$ cat src/rtl/mul64_pkg.sv
// Shared types and constants for the iterative 64x64 -> 128-bit multiplier.
// Revision: 1.0
`default_nettype none

package mul64_pkg;

  localparam int WIDTH      = 64;
  localparam int PROD_WIDTH = 2 * WIDTH;

  typedef enum logic [1:0] {
    IDLE  = 2'd0,
    BUSY  = 2'd1,
    FIXUP = 2'd2
  } state_t;

  // Counter must hold the value N itself, not just N-1.
  function automatic int cnt_width(input int n);
    return $clog2(n + 1);
  endfunction

  localparam int CNT_WIDTH = cnt_width(WIDTH);

endpackage

`default_nettype wire

$ cat src/rtl/mul64_step.sv
// One shift-add iteration: accumulate |a| times the low RADIX_BITS of P, then shift right.
// Revision: 1.0
`default_nettype none

module mul64_step #(
  parameter int WIDTH      = 64,
  parameter int RADIX_BITS = 1
) (
  input  logic [2*WIDTH-1:0] p,
  input  logic [WIDTH-1:0]   mcand,
  output logic [2*WIDTH-1:0] p_next
);

  localparam int SW = WIDTH + RADIX_BITS;

  logic [SW-1:0] partial;
  logic [SW-1:0] sum;

  // Sum is at most (2^W-1)*2^R, so SW bits never overflow.
  assign partial = SW'(mcand) * SW'(p[RADIX_BITS-1:0]);
  assign sum     = SW'(p[2*WIDTH-1:WIDTH]) + partial;
  assign p_next  = {sum, p[WIDTH-1:RADIX_BITS]};

endmodule

`default_nettype wire

$ cat src/rtl/mul64_iter.sv
// Iterative signed/unsigned multiplier with start/busy/done handshake.
// Revision: 1.0
`default_nettype none

module mul64_iter #(
  parameter int WIDTH      = mul64_pkg::WIDTH,
  parameter int RADIX_BITS = 1
) (
  input  logic             clk,
  input  logic             reset,
  input  logic             start,
  input  logic             is_signed,
  input  logic [WIDTH-1:0] op_a,
  input  logic [WIDTH-1:0] op_b,
  output logic             busy,
  output logic             done,
  output logic [WIDTH-1:0] result_lo,
  output logic [WIDTH-1:0] result_hi
);

  import mul64_pkg::*;

  localparam int            N    = WIDTH / RADIX_BITS;
  localparam int            CW   = cnt_width(N);
  localparam logic [CW-1:0] LAST = CW'(N - 1);

  state_t             state;
  state_t             state_next;
  logic [2*WIDTH-1:0] p;
  logic [2*WIDTH-1:0] p_next;
  logic [2*WIDTH-1:0] p_fix;
  logic [WIDTH-1:0]   mcand;
  logic [WIDTH-1:0]   mag_a;
  logic [WIDTH-1:0]   mag_b;
  logic               neg_a;
  logic               neg_b;
  logic               neg;
  logic [CW-1:0]      cnt;

  // Negating the most negative value yields 2^(W-1) read as unsigned.
  assign neg_a = is_signed & op_a[WIDTH-1];
  assign neg_b = is_signed & op_b[WIDTH-1];
  assign mag_a = neg_a ? -op_a : op_a;
  assign mag_b = neg_b ? -op_b : op_b;
  assign p_fix = neg ? -p : p;
  assign busy  = (state != IDLE);

  mul64_step #(
    .WIDTH      (WIDTH),
    .RADIX_BITS (RADIX_BITS)
  ) u_step (
    .p      (p),
    .mcand  (mcand),
    .p_next (p_next)
  );

  always_comb begin
    state_next = state;
    case (state)
      IDLE:    if (start) state_next = BUSY;
      BUSY:    if (cnt == LAST) state_next = FIXUP;
      FIXUP:   state_next = IDLE;
      default: state_next = IDLE;
    endcase
  end

  always_ff @(posedge clk) begin
    if (reset) state <= IDLE;
    else       state <= state_next;
  end

  always_ff @(posedge clk) begin
    if (reset) begin
      p         <= '0;
      mcand     <= '0;
      neg       <= 1'b0;
      cnt       <= '0;
      done      <= 1'b0;
      result_lo <= '0;
      result_hi <= '0;
    end else begin
      done <= 1'b0;
      case (state)
        IDLE: begin
          if (start) begin
            p     <= {{WIDTH{1'b0}}, mag_b};
            mcand <= mag_a;
            neg   <= neg_a ^ neg_b;
            cnt   <= '0;
          end
        end
        BUSY: begin
          p   <= p_next;
          cnt <= cnt + CW'(1);
        end
        FIXUP: begin
          result_lo <= p_fix[WIDTH-1:0];
          result_hi <= p_fix[2*WIDTH-1:WIDTH];
          done      <= 1'b1;
        end
        default: ;
      endcase
    end
  end

endmodule

`default_nettype wire

$ cat config.mk
export PLATFORM = ihp-sg13g2
export DESIGN_NAME = mul64_iter
export DESIGN_NICKNAME = d
export VERILOG_FILES = /design/src/rtl/mul64_pkg.sv /design/src/rtl/mul64_step.sv /design/src/rtl/mul64_iter.sv
export SDC_FILE = /design/constraint.sdc
export NUM_CORES = 1
export LEC_CHECK = 0
export ABC_CLOCK_PERIOD_IN_PS = 4300
export BUFFER_PORTS_ARGS = -buffer_cell sg13g2_buf_1
export CORE_MARGIN = 17
export CORE_UTILIZATION = 45
export DETAILED_ROUTE_END_ITERATION = 7
export SKIP_LAST_GASP = 1
export SYNTH_ARGS = -nofsm -noshare
export SYNTH_HDL_FRONTEND = slang
export SYNTH_SLANG_ARGS = --single-unit
$ cat constraint.sdc
create_clock -name clk -period 4.3 [get_ports clk]
set_input_delay 0.645 -clock clk [delete_from_list [all_inputs] [get_ports clk]]
set_output_delay 0.645 -clock clk [all_outputs]
set_load 0.01 [all_outputs]
$ cat ihp-sg13g2_excerpts/config.mk
# From ihp-sg13g2/config.mk (excerpt)
# The design's config.mk overrides what is set with ?=.
export DONT_USE_CELLS += \
sg13g2_lgcp_1 \
sg13g2_sighold \
sg13g2_slgcp_1 \
sg13g2_dfrbp_2
export IO_PLACER_V ?= Metal2
export IO_PLACER_H ?= Metal3
export CORE_MARGIN ?= 17.5
export PLACE_DENSITY ?= 0.65
export MIN_ROUTING_LAYER    ?= Metal2
export MAX_ROUTING_LAYER    ?= Metal5
$ cat ihp-sg13g2_excerpts/tech.lef
# From ihp-sg13g2/lef/sg13g2_tech.lef (excerpt)
LAYER Metal1
  TYPE ROUTING ;
  DIRECTION HORIZONTAL ;
  PITCH 0.42 ;
  WIDTH 0.16 ;
END Metal1
LAYER Metal2
  TYPE ROUTING ;
  DIRECTION VERTICAL ;
  PITCH 0.48 ;
  WIDTH 0.20 ;
END Metal2
LAYER Metal3
  TYPE ROUTING ;
  DIRECTION HORIZONTAL ;
  PITCH 0.42 ;
  WIDTH 0.20 ;
END Metal3
LAYER Metal4
  TYPE ROUTING ;
  DIRECTION VERTICAL ;
  PITCH 0.48 ;
  WIDTH 0.20 ;
END Metal4
LAYER Metal5
  TYPE ROUTING ;
  DIRECTION HORIZONTAL ;
  PITCH 0.42 ;
  WIDTH 0.20 ;
END Metal5
# From ihp-sg13g2/lef/sg13g2_stdcell.lef (excerpt)
SITE CoreSite
  CLASS CORE ;
  SIZE 0.48 BY 3.78 ;
END CoreSite
$ cat ihp-sg13g2_excerpts/setRC.tcl
# From ihp-sg13g2/setRC.tcl (excerpt)
# Resistance in kohm and capacitance in pF, per um of wire. Final timing uses extracted values instead.
set_layer_rc -layer Metal2 -resistance 2.53519E-03 -capacitance 1.69121E-04
set_layer_rc -layer Metal3 -resistance 1.54329E-03 -capacitance 1.82832E-04
set_layer_rc -layer Metal4 -resistance 6.31424E-04 -capacitance 1.66454E-04
set_layer_rc -layer Metal5 -resistance 6.84051E-04 -capacitance 8.57431E-05
set_wire_rc -signal -resistance 2.07259E-03 -capacitance 1.73072E-04
set_wire_rc -clock -resistance 2.48603E-03 -capacitance 1.44812E-04
$ cat ihp-sg13g2_excerpts/cells.lib
/* Parts of the Liberty data used for synthesis and timing (excerpt, values as in the source). It
   holds, for a selection of cell families, the type with the most total area after synthesis of the
   first run. It also covers part of the worst setup path after layout of the first run. Some of
   that path's arcs have their delay table, in full. The other tables are samples, cut to their
   first index points. Everything else is left out. */
/* ihp-sg13g2/lib/sg13g2_stdcell_typ_1p20V_25C.lib */
library (sg13g2_stdcell_typ_1p20V_25C) {
  delay_model : table_lookup;
  capacitive_load_unit (1,pf);
  leakage_power_unit : "1pW";
  time_unit : "1ns";
  voltage_unit : "1V";
  nom_temperature : 25;
  nom_voltage : 1.2;
  operating_conditions (sg13g2_stdcell_typ_1p20V_25C) {
    process : 1;
    temperature : 25;
    voltage : 1.2;
  }
  power_lut_template (POWER_7x7ds1) {
    variable_1 : input_transition_time;
    variable_2 : total_output_net_capacitance;
  }
  lu_table_template (TIMING_DELAY_7x7ds1) {
    variable_1 : input_net_transition;
    variable_2 : total_output_net_capacitance;
  }
  power_lut_template (passive_POWER_7x1ds1) {
    variable_1 : input_transition_time;
  }
  cell (sg13g2_a21oi_1) {
    area : 9.072;
    pin (Y) {
      direction : "output";
      function : "!((A1*A2)+B1)";
      max_capacitance : 0.3;
      timing () {
        related_pin : "A2";
        timing_sense : negative_unate;
        timing_type : combinational;
        cell_fall (TIMING_DELAY_7x7ds1) {
          index_1 ("0.0186, 0.0966, 0.174, 0.3294, 0.6408, 1.263, 2.5074");
          index_2 ("0.001, 0.0234, 0.039, 0.0648, 0.108, 0.18, 0.3");
          values ( \
            "0.0437264, 0.138243, 0.202253, 0.307777, 0.484323, 0.777835, 1.26719", \
            "0.0725252, 0.175583, 0.240124, 0.345771, 0.522307, 0.816419, 1.30523", \
            "0.0914559, 0.207923, 0.275062, 0.381905, 0.558629, 0.85247, 1.34211", \
            "0.117786, 0.261257, 0.336195, 0.449849, 0.629933, 0.924408, 1.41415", \
            "0.153592, 0.344823, 0.436272, 0.566693, 0.762833, 1.06775, 1.55973", \
            "0.200996, 0.46861, 0.587389, 0.752247, 0.983912, 1.32493, 1.84301", \
            "0.265774, 0.637842, 0.805929, 1.027, 1.32473, 1.73945, 2.33171" \
          );
        }
      }
    }
    pin (A1) {
      direction : "input";
      capacitance : 0.00301392;
    }
    pin (A2) {
      direction : "input";
      capacitance : 0.00304949;
    }
    pin (B1) {
      direction : "input";
      capacitance : 0.00287829;
    }
  }
  cell (sg13g2_buf_1) {
    area : 7.2576;
    cell_leakage_power : 110.317;
    pin (X) {
      direction : "output";
      function : "A";
      max_capacitance : 0.3;
    }
    pin (A) {
      direction : "input";
      capacitance : 0.00226339;
    }
  }
  cell (sg13g2_dfrbpq_1) {
    area : 48.9888;
    cell_leakage_power : 510.516;
    pin (Q) {
      direction : "output";
      function : "IQ";
      max_capacitance : 0.3;
    }
    pin (CLK) {
      direction : "input";
      capacitance : 0.00276968;
      internal_power () {
        rise_power (passive_POWER_7x1ds1) {
          index_1 ("0.0186, 0.0966");
          values ( \
            "0.0110468, 0.0106605" \
          );
        }
      }
    }
    pin (D) {
      direction : "input";
      capacitance : 0.00141962;
    }
    pin (RESET_B) {
      direction : "input";
      capacitance : 0.00508666;
    }
    ff (IQ,IQN) {
      clear : "RESET_B'";
      clocked_on : "CLK";
      next_state : "D";
    }
  }
  cell (sg13g2_nor2_1) {
    area : 7.2576;
    pin (Y) {
      direction : "output";
      function : "!(A+B)";
      max_capacitance : 0.3;
      timing () {
        related_pin : "A";
        timing_sense : negative_unate;
        timing_type : combinational;
        cell_fall (TIMING_DELAY_7x7ds1) {
          index_1 ("0.0186, 0.0966, 0.174, 0.3294, 0.6408, 1.263, 2.5074");
          index_2 ("0.001, 0.0234, 0.039, 0.0648, 0.108, 0.18, 0.3");
          values ( \
            "0.025147, 0.0766595, 0.111257, 0.168277, 0.263659, 0.422567, 0.687349", \
            "0.0514367, 0.123247, 0.160424, 0.218452, 0.313842, 0.472716, 0.7375", \
            "0.0665129, 0.158645, 0.202051, 0.265063, 0.362905, 0.521918, 0.786488", \
            "0.0866908, 0.21205, 0.267323, 0.343777, 0.45335, 0.618683, 0.883989", \
            "0.113926, 0.290583, 0.365769, 0.466, 0.602317, 0.793894, 1.07699", \
            "0.148626, 0.400171, 0.507214, 0.64446, 0.829718, 1.07396, 1.41199", \
            "0.191444, 0.541828, 0.697173, 0.897456, 1.15292, 1.49153, 1.93182" \
          );
        }
      }
    }
    pin (A) {
      direction : "input";
      capacitance : 0.00304068;
    }
    pin (B) {
      direction : "input";
      capacitance : 0.00291906;
    }
  }
  cell (sg13g2_xnor2_1) {
    area : 14.5152;
    cell_leakage_power : 194.767;
    pin (Y) {
      direction : "output";
      function : "!(A^B)";
      max_capacitance : 0.3;
      internal_power () {
        related_pin : "B";
        rise_power (POWER_7x7ds1) {
          index_1 ("0.0186, 0.0966, 0.174");
          index_2 ("0.001, 0.0234, 0.039");
          values ( \
            "0.00795466, 0.0079216, 0.00774113", \
            "0.00761747, 0.00777512, 0.00773681", \
            "0.00762305, 0.00778906, 0.00773407" \
          );
        }
      }
    }
    pin (A) {
      direction : "input";
      capacitance : 0.00562179;
    }
    pin (B) {
      direction : "input";
      capacitance : 0.00508831;
    }
  }
}
# Word level (Yosys, flattened, before mapping)
# Cells that the tools add are included.
dict set report op_classes {
  add_sub_neg 5
  n_mul 1
  n_eq_ne 5
  mux 11
  bitwise_logic 3
  reduce_logical 6
}
# cell count
set op_table {}
lappend op_table {{$mux 128} 2}
lappend op_table {{$pmux 128 s2} 1}
lappend op_table {{$mux 64} 2}
lappend op_table {{$neg 128->128} 1}
lappend op_table {{$neg 64->64} 2}
lappend op_table {{$add 64x65->65} 1}
lappend op_table {{$mul 64x1->65} 1}
lappend op_table {{$pmux 7 s2} 1}
lappend op_table {{$add 7x1->7 const B} 1}
lappend op_table {{$eq 7x6->1 const B} 1}
lappend op_table {{$mux 7} 1}
lappend op_table {{$reduce_and 2->1} 3}
lappend op_table {{$mux 2} 2}
lappend op_table {{$ne 2x2->1 const B} 2}
lappend op_table {{$pmux 2 s2} 1}
lappend op_table {{$reduce_bool 2->1} 2}
lappend op_table {{$and 1x1->1} 2}
lappend op_table {{$eq 2x1->1 const B} 1}
lappend op_table {{$eq 2x2->1 const B} 1}
lappend op_table {{$logic_not 2->1} 1}
lappend op_table {{$mux 1} 1}
lappend op_table {{$xor 1x1->1} 1}
dict set report word_totals {
  ff_bits 331
  out_inout_bits 130
  word_cells 39
}

# Longest topological paths before layout
# Gate-level depths: netlist of the first run.
dict set report depth {
  word_depth 4
  mapped_depth 21
  depth_no_buf 14
}

# Modules after synthesis
# From an unflattened synthesis of the first run, not the netlist that was laid out.
dict set report hier_totals {
  cells_unflattened 3697
  area_unflattened_um2 48936.9
}
# module instances cells_per_inst area_per_inst_um2 seq_area_each_um2
set modules_own_cells {}
lappend modules_own_cells {mul64_iter 1 2401 36209.6 16215.3}
lappend modules_own_cells {mul64_step 1 1296 12727.3 0.0}

# Worst setup path before layout of the first run
# Ideal clock, no wire load.
dict set report synth_timing {
  path_type {input to register}
  start {input op_b[1]}
  end {register p[63]}
  arrival_time_ns 2.831
  slack_ns 1.342
  cell_stages 18
  path_cell_list {buf_4 > or4_1 > buf_4 > nor4_2 > nand4_1 > nor4_2 > and3_2 > nand2b_2 > buf_8 > or4_1 > nor2_2 > nand3b_1 > buf_4 > nor4_2 > nand2b_2 > o21ai_1 > nand3_1 > a21oi_1}
}
dict set report synth_between {
  elab_chain_cells 4
}
# item line_no
set synth_lines {}
lappend synth_lines {{from (decl)} mul64_iter.sv:14} ;# input logic [WIDTH-1:0] op_b,
lappend synth_lines {{$neg 64->64} mul64_iter.sv:44} ;# assign mag_b = neg_b ? -op_b : op_b;
lappend synth_lines {{$mux 64} mul64_iter.sv:44}
lappend synth_lines {{$mux 128} mul64_iter.sv:85} ;# if (start) begin
lappend synth_lines {{$pmux 128 s2} mul64_iter.sv:83} ;# case (state)
lappend synth_lines {{to (signal assigned)} mul64_iter.sv:86} ;# p <= {{WIDTH{1'b0}}, mag_b};
lappend synth_lines {{to (signal assigned)} mul64_iter.sv:93} ;# p <= p_next;
lappend synth_lines {{to (decl)} mul64_iter.sv:29} ;# logic [2*WIDTH-1:0] p;
# No other way between the ends. The select of a mux whose other input is x is not followed.
# A chain may end at the register's enable or synchronous reset.

# Worst setup path in the final report of the first run
dict set report layout_timing {
  start {register p[0]}
  end {register p[100]}
}
dict set report layout_between {
  elab_chain_cells 3
}
# item line_no
set layout_lines {}
lappend layout_lines {{$mul 64x1->65} mul64_step.sv:20} ;# assign partial = SW'(mcand) * SW'(p[RADIX_BITS-1:0]);
lappend layout_lines {{$add 64x65->65} mul64_step.sv:21} ;# assign sum = SW'(p[2*WIDTH-1:WIDTH]) + partial;
lappend layout_lines {{$pmux 128 s2} mul64_iter.sv:83}
# No other way between the ends.

# Cells and area after synthesis of the first run, for the excerpt's cell types
# cell count area_um2
set synth_cells_by_type {}
lappend synth_cells_by_type {dfrbpq_1 331 16215.3}
lappend synth_cells_by_type {xnor2_1 259 3759.4}
lappend synth_cells_by_type {buf_1 405 2939.3}
lappend synth_cells_by_type {nor2_1 369 2678.1}
lappend synth_cells_by_type {a21oi_1 166 1506.0}
lappend synth_cells_by_type {{other types (28)} 1843 17519.2}
lappend synth_cells_by_type {{all cells} 3373 44617.2}

# Worst setup path after layout of the first run, arc by arc
# With extracted wires. A load is pins plus wire; the timer also models wire resistance, so a delay can differ from the table's value at that load.
dict set report layout_launch {
  path_type {register to register}
  launch_clock_arrival_ns 0.2836
}
# cell arc edges input_wire_delay_ns in_slew_ns fanout output_load_pF cell_delay_ns
set layout_path_arcs {}
lappend layout_path_arcs {dfrbpq_1 {CLK -> Q} {rise -> rise} 0.0000 0.0250 3 0.0136 0.1962}
lappend layout_path_arcs {buf_2 {A -> X} {rise -> rise} 0.0001 0.0640 8 0.0543 0.1581}
lappend layout_path_arcs {buf_1 {A -> X} {rise -> rise} 0.0026 0.1170 7 0.0358 0.1893}
lappend layout_path_arcs {buf_1 {A -> X} {rise -> rise} 0.0005 0.1518 7 0.0343 0.1944}
lappend layout_path_arcs {buf_1 {A -> X} {rise -> rise} 0.0004 0.1457 8 0.0332 0.1900}
lappend layout_path_arcs {o21ai_1 {B1 -> Y} {rise -> fall} 0.0002 0.1411 1 0.0040 0.0749}
lappend layout_path_arcs {a221oi_1 {A2 -> Y} {fall -> rise} 0.0000 0.0571 3 0.0167 0.2736}
lappend layout_path_arcs {or2_1 {B -> X} {rise -> rise} 0.0003 0.2663 3 0.0131 0.1628}
lappend layout_path_arcs {nor4_1 {A -> Y} {rise -> fall} 0.0001 0.0665 1 0.0047 0.0611}
lappend layout_path_arcs {a221oi_1 {A2 -> Y} {fall -> rise} 0.0000 0.0763 4 0.0307 0.4057}
lappend layout_path_arcs {nor2_1 {A -> Y} {rise -> fall} 0.0009 0.4338 5 0.0295 0.2622}
lappend layout_path_arcs {a22oi_1 {B2 -> Y} {fall -> rise} 0.0003 0.1842 4 0.0247 0.2617}
lappend layout_path_arcs {nand2_1 {B -> Y} {rise -> fall} 0.0004 0.2387 3 0.0115 0.1456}
lappend layout_path_arcs {a21oi_1 {A2 -> Y} {fall -> rise} 0.0001 0.1013 1 0.0055 0.1116}
lappend layout_path_arcs {a21oi_1 {A2 -> Y} {rise -> fall} 0.0000 0.0833 1 0.0042 0.0819}
lappend layout_path_arcs {o21ai_1 {A2 -> Y} {fall -> rise} 0.0000 0.0668 1 0.0090 0.1343}
lappend layout_path_arcs {xnor2_1 {B -> Y} {rise -> rise} 0.0001 0.1327 1 0.0055 0.1240}
lappend layout_path_arcs {o21ai_1 {A2 -> Y} {rise -> fall} 0.0000 0.0900 1 0.0018 0.0646}
dict set report layout_path_end {
  arrival_time_ns 3.3813
  required_ns 4.4619
  slack_ns 1.0806
}

==> impl_metrics.yaml, run 1 <==
timing:
  hold_viol_final: 0
  worst_pin_slew_ns: 0.570
  timing.slew.headroom_pct: 77.3
  fmax_mhz: 311
  maxSlewViolCount: 0
  setup_viol: 0
  fin_crit_ns: 3.22
  setup_tns_ns: 0
  fin_worst_skew_ns: 0.0147
  post-route-period-util_pct: 74.9
  rsz0062_at_grt: "no"
  drv_fanout: 0
  timing.hold.ws_ns: 0.282
yosys:
  synthDistinctLibCells: 33
  synth_comb_area_leader: "simple AND/OR/NAND/NOR gates"
  synthCells: 3373
  synthSimpleGateAreaFrac_pct: 23.8
  syn_area_um2: 44600
  ys_warn_count: 1
  syn_area_per_cell_um2: 13.2
  synthXorXnorAreaFrac_pct: 12.7
  synth-seq-cells: 331
  yosysSeqAreaShare_pct: 36.3
  synthMuxAreaShare_pct: 0
  ys.flop_type: "dfrbpq_1"
  synth_compound_area_share_pct: 17.3
placement:
  portBuffers: 261
  post-dp-hpwl_mm: 85.7
  dp_cells: 3800
  dpl-instance-area_um2: 47600
  gp_congestion: 0.545
layout:
  layout_commonest_cell: "buf_1"
  multi_input_area_um2: 24000
  area_growth_pct: 12.5
  fin_util_pct: 51.5
  layout_common_cells: "buf_1, nor2_1, dfrbpq_1, tiehi, o21ai_1"
  finalNonFillerCells: 3858
  fin_nets: 3985
  n_antenna_cell: 0
  design_area_um2: 50200
  seqCellArea_um2: 16200
  drive_gt1_share_pct: 1.89
  num-fill-cells: 5892
hold_path:
  min_path_type: "register to register"
  hold-path-cell-count: 2
routing:
  wl_per_cell_um: 27.4
  metal4_length_mm: 3.90
  drt_iter0_markers: 1435
  via_per_inst: 5.99
  vias: 23114
  ant_nets: 0
  drtPass1Iterations: 7
  routed_wl_mm: 106
  wl_metal3_mm: 48.6
  remaining_drc_errors: 0
  wl_metal2_mm: 53.2
global_routing:
  grt_usage_pct: 11.1
  grt_max_degree: 9
  antenna_found_initial: 0
  grt_overflow: 0
  first_global_vias: 23000
  grt_pass1_wl_mm: 159
cts:
  cts_inserted_buffers: 51
  path_clk_slew_ns: 0.03
  cts-root-buf: "buf_16"
  clk_latency_ns: 0.29
  cts.repair.resized: 0
  holdBufCountCts: 0
  tritoncts: "built"
  cts.sinks: 331
  htree_levels: 3
  cts_setup_buffers: 0
  clockBufferDepth: 3
critical_path:
  cp-start-kind: "register"
  r2r_cells: 17
  worstSetupPathType: "register to register"
  critPathRequiredTime_ns: 4.46
  worstSetupEndpointType: "register"
  arrival_ns: 3.38
  cp_max_fo: 8
floorplanning:
  taps: 0
  die_w_um: 349
  ios: 262
  fp.coreArea_um2: 97500
  die-area_um2: 122000
  start_util_pct: 45.8
  die_h_um: 349
  rows: 82
power_and_ir_drop:
  irDropWorstVdd_uv: 6040
  p_leak_nw: 3130
  p_per_area_nw_per_um2: 164
status:
  status: "complete, no violations"
flow_run:
  maxCapViolCount: 0
-- Yosys cell counts, types with 8 or more instances --
| library cell | count | area [um2] |
|---|---|---|
| xor2_1 | 131 | 1900 |
| xnor2_1 | 259 | 3760 |
| and2_1 | 62 | 562 |
| nand2_1 | 312 | 2260 |
| or4_1 | 21 | 305 |
| buf_2 | 28 | 254 |
| buf_4 | 11 | 160 |
| a22oi_1 | 210 | 2280 |
| or3_1 | 21 | 267 |
| nor3_1 | 154 | 1400 |
| nand3b_1 | 13 | 165 |
| nand3_1 | 54 | 490 |
| nand4_1 | 33 | 359 |
| nor4_2 | 8 | 174 |
| a221oi_1 | 26 | 377 |
| or2_1 | 48 | 435 |
| a21oi_1 | 166 | 1510 |
| nor2b_1 | 44 | 399 |
| o21ai_1 | 317 | 2880 |
| inv_1 | 190 | 1030 |
| a21o_1 | 52 | 660 |
| nor2_1 | 369 | 2680 |
| nand2b_1 | 39 | 354 |
| buf_1 | 405 | 2940 |
| dfrbpq_1 | 331 | 16200 |
| and3_1 | 16 | 203 |
| nor4_1 | 45 | 490 |
-- cells by family (layout without fill, tap and decap cells) --
logic type | count (synthesis) | in the layout
compound gates | 771 | 771
xor+xnor | 390 | 390
buf+inv | 635 | 790
flops | 331 | 331
other cells | 1 | 331
simple gates | 1245 | 1245
-- final timing paths --
path,from,end,slack [ns]
max,p[0],p[100],1.08
min,result_hi[59],result_hi[59],0.28
max reg2reg,p[0],p[100],1.08
min reg2reg,result_hi[59],result_hi[59],0.28
-- critical path, cell delays in order (launching register included) --
cell and delay [ns]:
dfrbpq_1 0.20, buf_2 0.16, buf_1 0.19, buf_1 0.19, buf_1 0.19, o21ai_1 0.07, a221oi_1 0.27, or2_1 0.16
nor4_1 0.06, a221oi_1 0.41, nor2_1 0.26, a22oi_1 0.26, nand2_1 0.15, a21oi_1 0.11, a21oi_1 0.08, o21ai_1 0.13
xnor2_1 0.12, o21ai_1 0.06
-- stage by stage --
stage	setup slack (ns)	total power, mW
floorplan	1.34	5.06
global placement	1.01	5.29
detailed placement	0.925	5.30
CTS	1.12	8.26
global route	0.820	8.49
finish	1.08	8.24
-- state kept, by name, summed over array words and instances (netlist names) --
signal and cells:
cnt 7, done 1, mcand 64, neg 1
p 128, result_hi 64, result_lo 64, state 2
-- per-layer routing --
layer | global-route usage [%] | up-vias | share of wire [%]
Metal1 | - | 12041 | -
Metal2 | 26.6 | 10563 | 50
Metal3 | 18.4 | 510 | 46
Metal4 | 0.0863 | 0 | 3.7
Metal5 | 0 | - | 0
-- where the power goes --
group / switching [mW] / internal [mW] / total [mW]
Clock: 1.00 / 1.96 / 2.97
Sequential: 0.118 / 4.33 / 4.45
Combinational: 0.536 / 0.297 / 0.833
-- final cells by class --
| cell class | instances | area share, % |
|---|---|---|
| clock buffers | 58 | 5.24 |
| inverters | 190 | 2.06 |
| multi-input cells | 2406 | 47.8 |
| flip-flops and latches | 331 | 32.3 |
| tie cells | 331 | 4.78 |
| repair buffers | 542 | 7.84 |
(Power assumes the default switching activity.)
==> run 2: changes to the inputs <==
--- a/config.mk
+++ b/config.mk
@@ -5,7 +5,7 @@
 export SDC_FILE = /design/constraint.sdc
 export NUM_CORES = 1
 export LEC_CHECK = 0
-export ABC_CLOCK_PERIOD_IN_PS = 4300
+export ABC_CLOCK_PERIOD_IN_PS = 3280
 export BUFFER_PORTS_ARGS = -buffer_cell sg13g2_buf_1
 export CORE_MARGIN = 17
 export CORE_UTILIZATION = 45
==> constraint.sdc (replaced) <==
create_clock -name clk -period 3.28 [get_ports clk]
set_input_delay 0.492 -clock clk [delete_from_list [all_inputs] [get_ports clk]]
set_output_delay 0.492 -clock clk [all_outputs]
set_load 0.01 [all_outputs]
==> impl_metrics.yaml, run 2 (same netlist as run 1, synthesis figures left out) <==
layout:
  largest_reg_flops: 128
  num-fill-cells: 5833
  fin_nets: 4008
  layout_commonest_cell: "buf_1"
  seqCellArea_um2: 16200
  area_growth_pct: 13.1
  fin_util_pct: 51.8
  multi_input_area_um2: 24000
  drive_gt1_share_pct: 2.37
  n_antenna_cell: 0
  regMostFlops: "p"
  layout_common_cells: "buf_1, nor2_1, tiehi, dfrbpq_1, o21ai_1"
critical_path:
  path_cells: "buf_2, buf_1, buf_1, o21ai_1, a221oi_1, nor4_2, a221oi_1, nor2_1, a21oi_1, nand4_1, nand4_1, nand4_1, a21oi_1, o21ai_1, xor2_1, o21ai_1"
  r2r_start: "p[0]"
  cp_max_fo: 8
  cp-startpoint: "p[0]"
  worstSetupEndpointType: "register"
  critPathRequiredTime_ns: 3.43
  crit_family: "compound AO/OA/AOI/OAI gates"
  r2r_cells: 16
  arrival_ns: 3.14
  endpoint: "p[125]"
  r2r-end: "p[125]"
  worstSetupPathType: "register to register"
  crit_buf_inv: 3
  cp-start-kind: "register"
  reg2reg_slack_ns: 0.29
  slowest_delay_ns: 0.32
  path_depth: 16
  crit_slowest_cell: "a221oi_1"
global_routing:
  grt_max_degree: 9
  grt_overflow: 0
  grt_usage_pct: 11.3
  antenna_found_initial: 0
  grt_pass1_wl_mm: 162
  first_global_vias: 23279
routing:
  wl_metal3_mm: 49.8
  routed_wl_mm: 108
  drt_iter0_markers: 1446
  ant_nets: 0
  metal4_length_mm: 3.45
  wl_metal2_mm: 54.3
  via_per_inst: 6.06
  vias: 23526
  drtPass1Iterations: 5
  remaining_drc_errors: 0
  wl_per_cell_um: 27.7
placement:
  dpl_worst_slack_ns: 0.109
  gp_congestion: 0.542
  post-dp-hpwl_mm: 86.6
  portBuffers: 261
timing:
  setup_viol: 0
  worst_pin_slew_ns: 0.789
  post-route-period-util_pct: 91.3
  timing.slew.headroom_pct: 68.5
  fin_worst_skew_ns: 0.0104
  fin_ws_ns: 0.286
  fmax_mhz: 334
  fin_crit_ns: 2.99
  rsz0062_at_grt: "no"
  timing.hold.ws_ns: 0.294
  drv_fanout: 0
  setup_tns_ns: 0
  maxSlewViolCount: 0
  hold_viol_final: 0
floorplanning:
  rows: 82
  die_w_um: 349
  taps: 0
  ios: 262
  die_h_um: 349
  start_util_pct: 45.8
  fp.coreArea_um2: 97500
  die-area_um2: 122000
flow_run:
  maxCapViolCount: 0
power_and_ir_drop:
  p_per_area_nw_per_um2: 215
  finalPower_mw: 10.8
  irDropWorstVdd_uv: 7160
  p_leak_nw: 3120
cts:
  clk_latency_ns: 0.30
  path_clk_slew_ns: 0.03
  clockBufferDepth: 3
  cts.sinks: 331
  cts_inserted_buffers: 51
  htree_levels: 3
  holdBufCountCts: 0
  cts-root-buf: "buf_16"
  tritoncts: "built"
status:
  status: "complete, no violations"
hold_path:
  hold-path-cell-count: 2
  min_path_type: "register to register"
==> run 2: cell type report <==
cell class	instances	share of cell area, %
Sequential cell	331	32.1
Timing Repair Buffer	565	8.27
Inverter	190	2.05
Clock buffer	58	5.21
Multi-Input combinational cell	2406	47.6
Tie cell	331	4.76
==> run 2: report_power, final <==
group	internal (mW)	total [mW]	switching, mW
Clock	2.57	3.91	1.34
Sequential	5.67	5.83	0.159
Combinational	0.399	1.10	0.702
==> run 2: stage by stage <==
step,instances,area [um2]
after floorplan,3703,47000
after global placement,3821,47800
after detailed placement,3821,47800
after CTS,3879,50400
after global routing,3881,50500
final,3881,50500
==> run 2: how the worst min path moves through the flow <==
stage / end / slack, ns / startpoint
3_5_place_dp: result_hi[61] / 0.29 / result_hi[61]
3_3_place_gp: result_hi[63] / 0.28 / result_hi[63]
6_report: result_hi[63] / 0.29 / result_hi[63]
2_1_floorplan: result_hi[25] / 0.29 / result_hi[25]
4_1_cts: result_hi[61] / 0.30 / result_hi[61]
5_1_grt: result_hi[57] / 0.31 / result_hi[57]
==> run 2: worst reg2reg max path, stage by stage, from the launching register on <==
cell	delay (ns)
dfrbpq_2	0.25
buf_2	0.16
buf_1	0.16
buf_1	0.15
o21ai_1	0.07
a221oi_1	0.32
nor4_2	0.14
a221oi_1	0.21
nor2_1	0.13
a21oi_1	0.14
nand4_1	0.28
nand4_1	0.12
nand4_1	0.22
a21oi_1	0.20
o21ai_1	0.10
xor2_1	0.11
o21ai_1	0.11
==> run 2: metal layers <==
layer	share of wire (%)	GRT usage, %	vias to the layer above
Metal1	-	-	12104
Metal2	50	27.1	10868
Metal3	46	18.8	548
Metal4	3.2	0.0276	6
Metal5	0.036	0	-
==> run 2: timing repair <==
action	in CTS	in global routing
setup buffers	0	2
endpoints found under the setup margin	0	9
gates resized for setup	0	3
==> run 3: changes to the inputs <==
--- a/config.mk
+++ b/config.mk
@@ -13,4 +13,5 @@
 export SKIP_LAST_GASP = 1
 export SYNTH_ARGS = -nofsm -noshare
 export SYNTH_HDL_FRONTEND = slang
+export SYNTH_HIERARCHICAL = 1
 export SYNTH_SLANG_ARGS = --single-unit
==> impl_metrics.yaml, run 3 <==
routing:
  wl_per_cell_um: 28.9
  wl_metal2_mm: 61.1
  remaining_drc_errors: 0
  metal4_length_mm: 5.31
  via_per_inst: 6.26
  vias: 26229
  routed_wl_mm: 121
  wl_metal3_mm: 54.4
  maxUsedRoutingLayer: "Metal5"
  ant_nets: 0
  drtPass1Iterations: 5
  drt_iter0_markers: 1659
yosys:
  ys.flop_type: "dfrbpq_1"
  syn_area_um2: 48900
  ys_warn_count: 4
  syn_area_per_cell_um2: 13.2
  synth_area_leaders: "dfrbpq_1, o21ai_1, buf_1"
  synth_most_common_cell: "o21ai_1"
  synth_top_area_cell: "dfrbpq_1"
  synthDistinctLibCells: 41
  synth-seq-cells: 331
  yosysSeqAreaShare_pct: 33.1
  synth_top_area_share_pct: 33.1
  synthCells: 3697
  synthTopCellsByCount: "o21ai_1, buf_1, nand2_1, dfrbpq_1, nor2_1"
floorplanning:
  rows: 86
  die_w_um: 364
  taps: 0
  ios: 262
  fp.coreArea_um2: 107000
  start_util_pct: 45.7
  die-area_um2: 132000
  die_h_um: 364
power_and_ir_drop:
  internal_power_mw: 8.66
  p_leak_nw: 3520
  p_sw_share_pct: 21.3
  p_clk_share_pct: 35.1
  p_per_area_nw_per_um2: 205
  switchingPower_mw: 2.35
  power_frac_comb_pct: 11.7
  seqPwrFrac_pct: 53.2
  finalPower_mw: 11.0
  irDropWorstVdd_uv: 5900
cts:
  path_clk_slew_ns: 0.03
  holdBufCountCts: 0
  cts_inserted_buffers: 51
  cts.repair.resized: 0
  cts_setup_buffers: 0
  clockBufferDepth: 3
  htree_levels: 3
  clk_latency_ns: 0.29
  tritoncts: "built"
  cts-root-buf: "buf_16"
  cts.sinks: 331
global_routing:
  antenna_found_initial: 0
  first_global_vias: 25307
  grt_overflow: 0
  grt_pass1_wl_mm: 180
  grt_max_degree: 9
  grt_usage_pct: 11.5
layout:
  area_growth_pct: 9.72
  n_antenna_cell: 0
  layout_commonest_cell: "buf_1"
  layout_common_cells: "buf_1, o21ai_1, nand2_1, dfrbpq_1, tiehi"
  num-fill-cells: 6559
  seqCellArea_um2: 16200
  design_area_um2: 53700
  largest_reg_flops: 128
  regMostFlops: "p"
  drive_gt1_share_pct: 2.58
  fin_nets: 4313
  finalNonFillerCells: 4187
  fin_util_pct: 50.2
  multi_input_area_um2: 26900
status:
  status: "complete, no violations"
critical_path:
  crit_slowest_cell: "o21ai_1"
  slowest_delay_ns: 0.32
  worstSetupEndpointType: "register"
  cp_max_fo: 8
  arrival_ns: 2.85
  critPathRequiredTime_ns: 3.46
  worstSetupPathType: "register to register"
  path_cells: "buf_1, buf_2, buf_1, nand3_1, o21ai_1, nand4_1, a21oi_2, o21ai_1, o21ai_1, nand4_1, nand4_1, xnor2_1, a22oi_1, inv_1"
  cp-start-kind: "register"
timing:
  rsz0062_at_grt: "no"
  drv_fanout: 0
  timing.slew.headroom_pct: 79.2
  setup_viol: 0
  fmax_mhz: 374
  setup_tns_ns: 0
  fin_worst_skew_ns: 0.0120
  maxSlewViolCount: 0
  timing.hold.ws_ns: 0.275
  fin_ws_ns: 0.604
  hold_viol_final: 0
  fin_crit_ns: 2.68
  worst_pin_slew_ns: 0.523
  post-route-period-util_pct: 81.6
flow_run:
  maxCapViolCount: 0
placement:
  post-dp-hpwl_mm: 99.9
  portBuffers: 261
  dpl-instance-area_um2: 51100
  dp_cells: 4128
  gp_congestion: 0.547
  dpl_worst_slack_ns: 0.652
hold_path:
  min_path_type: "register to register"
[run 3: changes by cell type after synthesis, sizes merged, moves of 32 or more]
cell | previous run | this run
a21oi | 166 | 249
nand3 | 54 | 118
nor2b | 44 | 84
or2 | 48 | 80
nor2 | 370 | 251
nor3 | 154 | 107
a22oi | 210 | 173
buf | 445 | 533
xnor2 | 259 | 162
o21ai | 317 | 472
xor2 | 131 | 193
[run 3: final timing paths]
path | from | endpoint | slack (ns) | depth (start not counted)
worst max-delay path | p[0] | p[112] | 0.60 | 14
worst max register to register | p[0] | p[112] | 0.60 | 14
worst min register to register | result_hi[24] | result_hi[24] | 0.28 | 2
worst min-delay path | result_hi[24] | result_hi[24] | 0.28 | 2
[run 3: routing by layer]
layer | vias up | GRT usage [%]
Metal4 | 8 | 0.327
Metal3 | 743 | 18.9
Metal5 | - | 0
Metal1 | 13351 | -
Metal2 | 12127 | 27.8
[run 3: layout make-up]
class / instances / share of cell area [%]
clock buffer: 57 / 4.81
sequential: 331 / 30.2
timing repair buffer: 634 / 8.66
clock inverter: 2 / 0.0304
inverter: 166 / 1.71
multi-input combinational: 2666 / 50.1
tie: 331 / 4.47
[run 3: power groups by stage]
stage	combinational, mW	sequential (mW)	clock, mW
2_1_floorplan	1.11	5.76	0
3_3_place_gp	1.25	5.90	0
3_5_place_dp	1.26	5.90	0
4_1_cts	1.26	5.85	3.89
5_1_grt	1.42	5.88	4.05
6_report	1.29	5.86	3.86
[run 3: critical path, delay by kind of cell, from the launching register on]
kind                      cells  cell delay, ns
AOI/OAI and AO/OA             5            0.98
xor gates and xnor gates      1            0.11
buffers and inverters         4            0.51
DFF                           1            0.27
and+or+nand+nor               4            0.70
[run 3: logic make-up after synthesis]
logic type / count (synthesis) / share of synthesized area (%)
DFF: 331 / 33.1
and+or+nand+nor: 1286 / 23.5
buffers and inverters: 699 / 11.9
AOI/OAI and AO/OA: 1011 / 20.5
muxes: 14 / 0.519
other: 1 / 0.0148
xor gates and xnor gates: 355 / 10.5
